<file path="config.mk">
export PLATFORM = asap7
export DESIGN_NAME = constraint_sample_driver_flat
export DESIGN_NICKNAME = d
export VERILOG_FILES = /design/src/rtl/constraint_sample_driver_if.sv /design/src/rtl/constraint_sample_driver.sv /design/src/flat_wrapper.sv
export SDC_FILE = /design/constraint.sdc
export NUM_CORES = 1
export LEC_CHECK = 0
export BUFFER_PORTS_ARGS = -buffer_cell BUFx4_ASAP7_75t_R
export CAP_MARGIN = 20
export CORE_UTILIZATION = 55
export CORNER = BC
export DETAILED_ROUTE_END_ITERATION = 8
export PLACE_DENSITY = 0.79
export RECOVER_POWER = 100
export SLEW_MARGIN = 10
export SYNTH_ARGS = -nofsm -noshare
export SYNTH_HDL_FRONTEND = slang
export SYNTH_SLANG_ARGS = --single-unit
</file>
<file path="constraint.sdc">
# times in ps, capacitances in fF
create_clock -name clk -period 420 [get_ports clk]
set_clock_uncertainty 20 [all_clocks]
set_input_delay 63 -clock clk [delete_from_list [all_inputs] [get_ports clk]]
set_output_delay 63 -clock clk [all_outputs]
set_load 0.5 [all_outputs]
</file>
<file path="src/rtl/constraint_sample_driver_if.sv">
// Handshake and data bundle between the sample driver, its request controller,
// the external constraint checker and the sample consumer.
interface constraint_sample_driver_if #(
    parameter int unsigned VEC_W = 64,
    parameter int unsigned CNT_W = 16
);
    logic             start;
    logic [CNT_W-1:0] n_samples;
    logic             seed_load;
    logic [31:0]      seed_in;
    logic [VEC_W-1:0] cand_out;
    logic             chk_sat;
    logic             sample_valid;
    logic             sample_ready;
    logic [VEC_W-1:0] sample_data;
    logic             busy;
    logic             done;
    logic             timeout;
    logic [CNT_W-1:0] accepted_count;

    // Environment side: controller, checker and consumer.
    modport master (
        output start, n_samples, seed_load, seed_in, chk_sat, sample_ready,
        input  cand_out, sample_valid, sample_data, busy, done, timeout, accepted_count
    );

    // Driver side.
    modport slave (
        input  start, n_samples, seed_load, seed_in, chk_sat, sample_ready,
        output cand_out, sample_valid, sample_data, busy, done, timeout, accepted_count
    );
endinterface

</file>
<file path="src/rtl/constraint_sample_driver.sv">
// Generates xorshift candidates, drives them to an external combinational
// checker and streams out only the candidates the checker accepts.
module constraint_sample_driver #(
    parameter int unsigned VEC_W     = 64,
    parameter logic [31:0] SEED      = 32'h0000_0001,
    parameter int unsigned MAX_TRIES = 1024,
    parameter int unsigned CNT_W     = 16
) (
    input logic                       clk,
    input logic                       rst,
    constraint_sample_driver_if.slave bus
);
    localparam int unsigned W      = (VEC_W + 31) / 32;
    localparam int unsigned WIDE_W = W * 32;
    localparam int unsigned WIDX_W = (W > 1) ? $clog2(W) : 1;
    localparam int unsigned TRY_W  = $clog2(MAX_TRIES + 1);

    localparam logic [31:0]       SEED_INIT = (SEED == 32'd0) ? 32'd1 : SEED;
    localparam logic [WIDX_W-1:0] LAST_WORD = WIDX_W'(W - 1);
    localparam logic [TRY_W-1:0]  TRY_LIMIT = TRY_W'(MAX_TRIES);

    typedef enum logic [1:0] {StIdle, StFill, StCheck, StHold} state_e;

    function automatic logic [31:0] xorshift_next(input logic [31:0] r);
        logic [31:0] x;
        x = r ^ (r << 13);
        x = x ^ (x >> 17);
        x = x ^ (x << 5);
        return x;
    endfunction

    state_e            state_q, state_d;
    logic [31:0]       rng_q, rng_d;
    logic [VEC_W-1:0]  cand_q, cand_d;
    logic [WIDX_W-1:0] widx_q, widx_d;
    logic [TRY_W-1:0]  tries_q, tries_d;
    logic [CNT_W-1:0]  n_q, n_d;
    logic [CNT_W-1:0]  acc_q, acc_d;
    logic              valid_q, valid_d;
    logic              done_q, done_d;
    logic              timeout_q, timeout_d;

    logic [WIDE_W-1:0] fill_wide;
    logic [WIDE_W-1:0] word_mask;
    logic [TRY_W-1:0]  tries_inc;
    logic [CNT_W-1:0]  acc_inc;

    // Next-state logic for the request FSM and all registered outputs.
    always_comb begin
        state_d   = state_q;
        rng_d     = rng_q;
        cand_d    = cand_q;
        widx_d    = widx_q;
        tries_d   = tries_q;
        n_d       = n_q;
        acc_d     = acc_q;
        valid_d   = valid_q;
        done_d    = 1'b0;
        timeout_d = timeout_q;

        // Current generator word replicated into every slot; the mask picks the slot.
        fill_wide = {W{rng_q}};
        word_mask = WIDE_W'(32'hFFFF_FFFF) << (32 * 32'(widx_q));
        tries_inc = (tries_q == TRY_LIMIT) ? tries_q : tries_q + 1'b1;
        acc_inc   = acc_q + 1'b1;

        unique case (state_q)
            StIdle: begin
                // Seed load takes effect before a same-cycle start fills.
                if (bus.seed_load) begin
                    rng_d = (bus.seed_in == 32'd0) ? 32'd1 : bus.seed_in;
                end
                if (bus.start) begin
                    if (bus.n_samples == '0) begin
                        done_d = 1'b1;
                    end else begin
                        n_d       = bus.n_samples;
                        timeout_d = 1'b0;
                        acc_d     = '0;
                        tries_d   = '0;
                        widx_d    = '0;
                        state_d   = StFill;
                    end
                end
            end
            StFill: begin
                cand_d = (cand_q & ~word_mask[VEC_W-1:0])
                       | (fill_wide[VEC_W-1:0] & word_mask[VEC_W-1:0]);
                rng_d  = xorshift_next(rng_q);
                if (widx_q == LAST_WORD) begin
                    widx_d  = '0;
                    state_d = StCheck;
                end else begin
                    widx_d = widx_q + 1'b1;
                end
            end
            StCheck: begin
                tries_d = tries_inc;
                if (bus.chk_sat) begin
                    valid_d = 1'b1;
                    state_d = StHold;
                end else if (tries_inc == TRY_LIMIT) begin
                    timeout_d = 1'b1;
                    done_d    = 1'b1;
                    state_d   = StIdle;
                end else begin
                    state_d = StFill;
                end
            end
            StHold: begin
                if (bus.sample_ready) begin
                    valid_d = 1'b0;
                    acc_d   = acc_inc;
                    tries_d = '0;
                    if (acc_inc == n_q) begin
                        done_d  = 1'b1;
                        state_d = StIdle;
                    end else begin
                        state_d = StFill;
                    end
                end
            end
            default: state_d = StIdle;
        endcase
    end

    // State registers with synchronous reset; a reset abandons any request silently.
    always_ff @(posedge clk) begin
        if (rst) begin
            state_q   <= StIdle;
            rng_q     <= SEED_INIT;
            cand_q    <= '0;
            widx_q    <= '0;
            tries_q   <= '0;
            n_q       <= '0;
            acc_q     <= '0;
            valid_q   <= 1'b0;
            done_q    <= 1'b0;
            timeout_q <= 1'b0;
        end else begin
            state_q   <= state_d;
            rng_q     <= rng_d;
            cand_q    <= cand_d;
            widx_q    <= widx_d;
            tries_q   <= tries_d;
            n_q       <= n_d;
            acc_q     <= acc_d;
            valid_q   <= valid_d;
            done_q    <= done_d;
            timeout_q <= timeout_d;
        end
    end

    assign bus.cand_out       = cand_q;
    assign bus.sample_data    = cand_q;
    assign bus.sample_valid   = valid_q;
    assign bus.busy           = (state_q != StIdle);
    assign bus.done           = done_q;
    assign bus.timeout        = timeout_q;
    assign bus.accepted_count = acc_q;
endmodule

</file>
<file path="src/flat_wrapper.sv">
// flat-port wrapper written by rule: the top's interface ports become plain ports
module constraint_sample_driver_flat 
#(
    parameter int unsigned VEC_W     = 64,
    parameter logic [31:0] SEED      = 32'h0000_0001,
    parameter int unsigned MAX_TRIES = 1024,
    parameter int unsigned CNT_W     = 16
)
  (clk, rst, bus_start, bus_n_samples, bus_seed_load, bus_seed_in, bus_chk_sat, bus_sample_ready, bus_cand_out, bus_sample_valid, bus_sample_data, bus_busy, bus_done, bus_timeout, bus_accepted_count);
  constraint_sample_driver_if #(.VEC_W(VEC_W), .CNT_W(CNT_W)) bus_i ();
  input logic clk;
  input logic rst;
  input wire logic [$bits(bus_i.start)-1:0] bus_start;
  input wire logic [$bits(bus_i.n_samples)-1:0] bus_n_samples;
  input wire logic [$bits(bus_i.seed_load)-1:0] bus_seed_load;
  input wire logic [$bits(bus_i.seed_in)-1:0] bus_seed_in;
  input wire logic [$bits(bus_i.chk_sat)-1:0] bus_chk_sat;
  input wire logic [$bits(bus_i.sample_ready)-1:0] bus_sample_ready;
  output wire logic [$bits(bus_i.cand_out)-1:0] bus_cand_out;
  output wire logic [$bits(bus_i.sample_valid)-1:0] bus_sample_valid;
  output wire logic [$bits(bus_i.sample_data)-1:0] bus_sample_data;
  output wire logic [$bits(bus_i.busy)-1:0] bus_busy;
  output wire logic [$bits(bus_i.done)-1:0] bus_done;
  output wire logic [$bits(bus_i.timeout)-1:0] bus_timeout;
  output wire logic [$bits(bus_i.accepted_count)-1:0] bus_accepted_count;
  assign bus_i.start = bus_start;
  assign bus_i.n_samples = bus_n_samples;
  assign bus_i.seed_load = bus_seed_load;
  assign bus_i.seed_in = bus_seed_in;
  assign bus_i.chk_sat = bus_chk_sat;
  assign bus_i.sample_ready = bus_sample_ready;
  assign bus_cand_out = bus_i.cand_out;
  assign bus_sample_valid = bus_i.sample_valid;
  assign bus_sample_data = bus_i.sample_data;
  assign bus_busy = bus_i.busy;
  assign bus_done = bus_i.done;
  assign bus_timeout = bus_i.timeout;
  assign bus_accepted_count = bus_i.accepted_count;
  constraint_sample_driver #(.VEC_W(VEC_W), .SEED(SEED), .MAX_TRIES(MAX_TRIES), .CNT_W(CNT_W)) u_core (.clk(clk), .rst(rst), .bus(bus_i));
endmodule
</file>
==> run metrics <==
status finished, final reports clean; Max VDD drop 4236 uV; Skew-Pair Late Insertion Delay 64 ps; Slew headroom 41.26%; Tot GR Track Use 10.69%; routed vias/inst 7.389; initial DRC count 240; GRT overflow 0; Post-synth top flop DFFHQNx1; post-synthesis cell area 120.0 um2; sequential cell area fraction in the yosys report 35.25%; Clock Sinks 145; Die Ht 16.77 um; routed wire length 2550 um; Mapped Nets 1,024; Peak Freq 2874 MHz; Critical Path Fanout Max 36; top cell type's share of synthesized area 35.25%; drt pass-1 iters 4; final instance area 141.4 um2; largest net degree at the start of global routing 57; final RePlAce weighted congestion 0.5759; most common cell in the synthesized netlist DFFHQNx1; min Tclk post-route 348.0 ps; post-DP HPWL 1895 um; via count 8,756; Final TNS setup 0 ps; non-filler instance count after layout 1,185; wl on M2 1028 um; Longest Clk Path Bufs 2; fill cell count 1,086; wire length per cell 2.152 um; CP max stage cell AND3x1; die width 16.77 um; PortBufs 201; Async S/R FF share, synth 0%; post-CTS setup buffer count 0; Synth top cells by count 145 x DFFHQNx1, 134 x INVx1, 128 x BUFx2; Gate power share 31.8%; Yosys cell types 32; Synth area leaders DFFHQNx1 35%, XNOR2x2 9.6%, OA211x2 8.2%; Setup Crit Path Kind reg -> reg; cell taking the most area after synthesis DFFHQNx1; Int Power 1343 uW; Clock Tree Root BUFx4; RSZ-0062 raised after global routing no; Top Layer Used M5; H-Tree Depth 4; multi-input logic area 61.85 um2; Initial Utilization 55.81%; Ant. Diodes 0; Synth warnings 1; Cell Area, Placed 134.5 um2; Mapped Cells 970; placed cells 1,153; vias in the first global route 7,688; first-pass GRT wire length 3901 um; M3 wire length 1185 um; Hold WC Path Type in -> reg; Ports 202; CTS tree done; die footprint 281.2 um2; number of max-cap violations 0; post-layout util 65.81%; part of the cycle the worst path needs 82.86%; share of cells above drive strength 1 42.25%; Sequential Power Share 35.2%; switching power 538.0 uW; CP Cell Sequence INVx1, AND3x1, BUFx2, OA211x2; synthesized flop and latch total 145; post-route ant nets 0; DRC viols 0; Final nets 1,118; Leakage Power 0.09583 uW; M4 Routed Length 232 um; area grow syn2layout 17.90%; worst-margin pin slew 188.0 ps; worst path arrival time 381 ps; final hold vios 0; fin. max-slew vios 0; register cell area after layout 42.28 um2; power per cell area 13,300 mW/mm2; Num CTS Buffers 17; Core Area 214.9 um2; CP max stage delay 88 ps; row count 54; clock-pin slew on the worst setup and hold paths 14 ps; final hold slack 5.366 ps; sw frac 28.60%; Critical Path Start Type register; Critical Path RT 453 ps; hold buffers post-CTS 0; PostCTS Resize Cnt 0; Worst setup EP type register; clock power share 33.0%; Setup violations, final 0; Avg Cell Area, Syn 0.1237 um2
## worst paths after layout
check                startpoint                 endpoint  slack (ps)  cells after the start
min           bus_n_samples[10]           u_core.n_q[10]           5                      2
max           u_core.state_q[0]  u_core.bus.cand_out[17]          72                      4
min reg2reg  u_core.tries_q[10]       u_core.tries_q[10]          30                      2
max reg2reg   u_core.state_q[0]  u_core.bus.cand_out[17]          72                      4
## power by group through the flow
stage	sequential (uW)	clock (uW)	combinational, uW
floorplan	647	0	525
global placement	678	0	591
detailed placement	678	0	593
CTS	662	624	596
global route	665	641	617
finish	662	621	598
## flip-flops by register name, summed over array words and instances, names as in the netlist
signal                     count
u_core.bus.accepted_count     16
u_core.bus.cand_out           64
u_core.bus.done                1
u_core.bus.sample_valid        1
u_core.bus.timeout             1
u_core.n_q                    16
u_core.rng_q                  32
u_core.state_q                 2
u_core.tries_q                11
u_core.widx_q                  1
## per-stage QoR
step                total power (uW)  setup slack, ps
floorplan                       1172            135.4
global placement                1268            98.35
detailed placement              1271            96.08
CTS                             1882            93.43
global route                    1923            60.78
finish                          1881            71.99
## kinds of logic (layout without fill, tap and decap cells)
kind of cell | count (synthesis) | after routing | share of synthesized area [%]
buffers and inverters | 267 | 374 | 13.20
and+or+nand+nor | 242 | 242 | 18.57
AOI/OAI and AO/OA | 234 | 234 | 22.00
DFF | 145 | 145 | 35.25
xor gates and xnor gates | 82 | 82 | 10.99
## per-layer routing
layer	vias to the layer above	global-route usage, %
M5	0	3.601
M2	4691	25.79
M1	3374	-
M6	0	0
M4	134	2.893
M3	557	20.17
M7	-	0
## worst max-delay path, delay by kind of cell (launching register included)
family / cells / cell delay (ps)
compound gates: 1 / 36
buf+inv: 2 / 105
flops: 1 / 64
simple gates: 1 / 88
## layout make-up
cell class                      count  area share (%)
Inverter                          134           4.154
Clock inverter                     11           1.433
Tap cell                          108           2.227
Sequential cell                   145           29.89
Clock buffer                       21           3.618
Timing Repair Buffer              208           14.95
Multi-Input combinational cell    558           43.73
## placed cells by master (no fill, tap or decap), drive strengths merged, types with 3 or more instances in the layout
| cell | instances |
|---|---|
| BUF | 229 |
| DFFHQN | 145 |
| INV | 141 |
| NAND2 | 102 |
| OA211 | 84 |
| XNOR2 | 74 |
| AO21 | 51 |
| AOI21 | 38 |
| OR3 | 35 |
| OR4 | 25 |
| OA21 | 23 |
| AND3 | 17 |
| AO221 | 17 |
| AND2 | 15 |
| NOR2 | 15 |
| OR5 | 10 |
| OR2 | 9 |
| AND4 | 9 |
| XOR2 | 8 |
| AO32 | 7 |
| OAI21 | 6 |
| CKINVDC | 4 |
| OAI22 | 3 |
| NOR3 | 3 |
No activity file was read; power rests on OpenSTA's default activity.
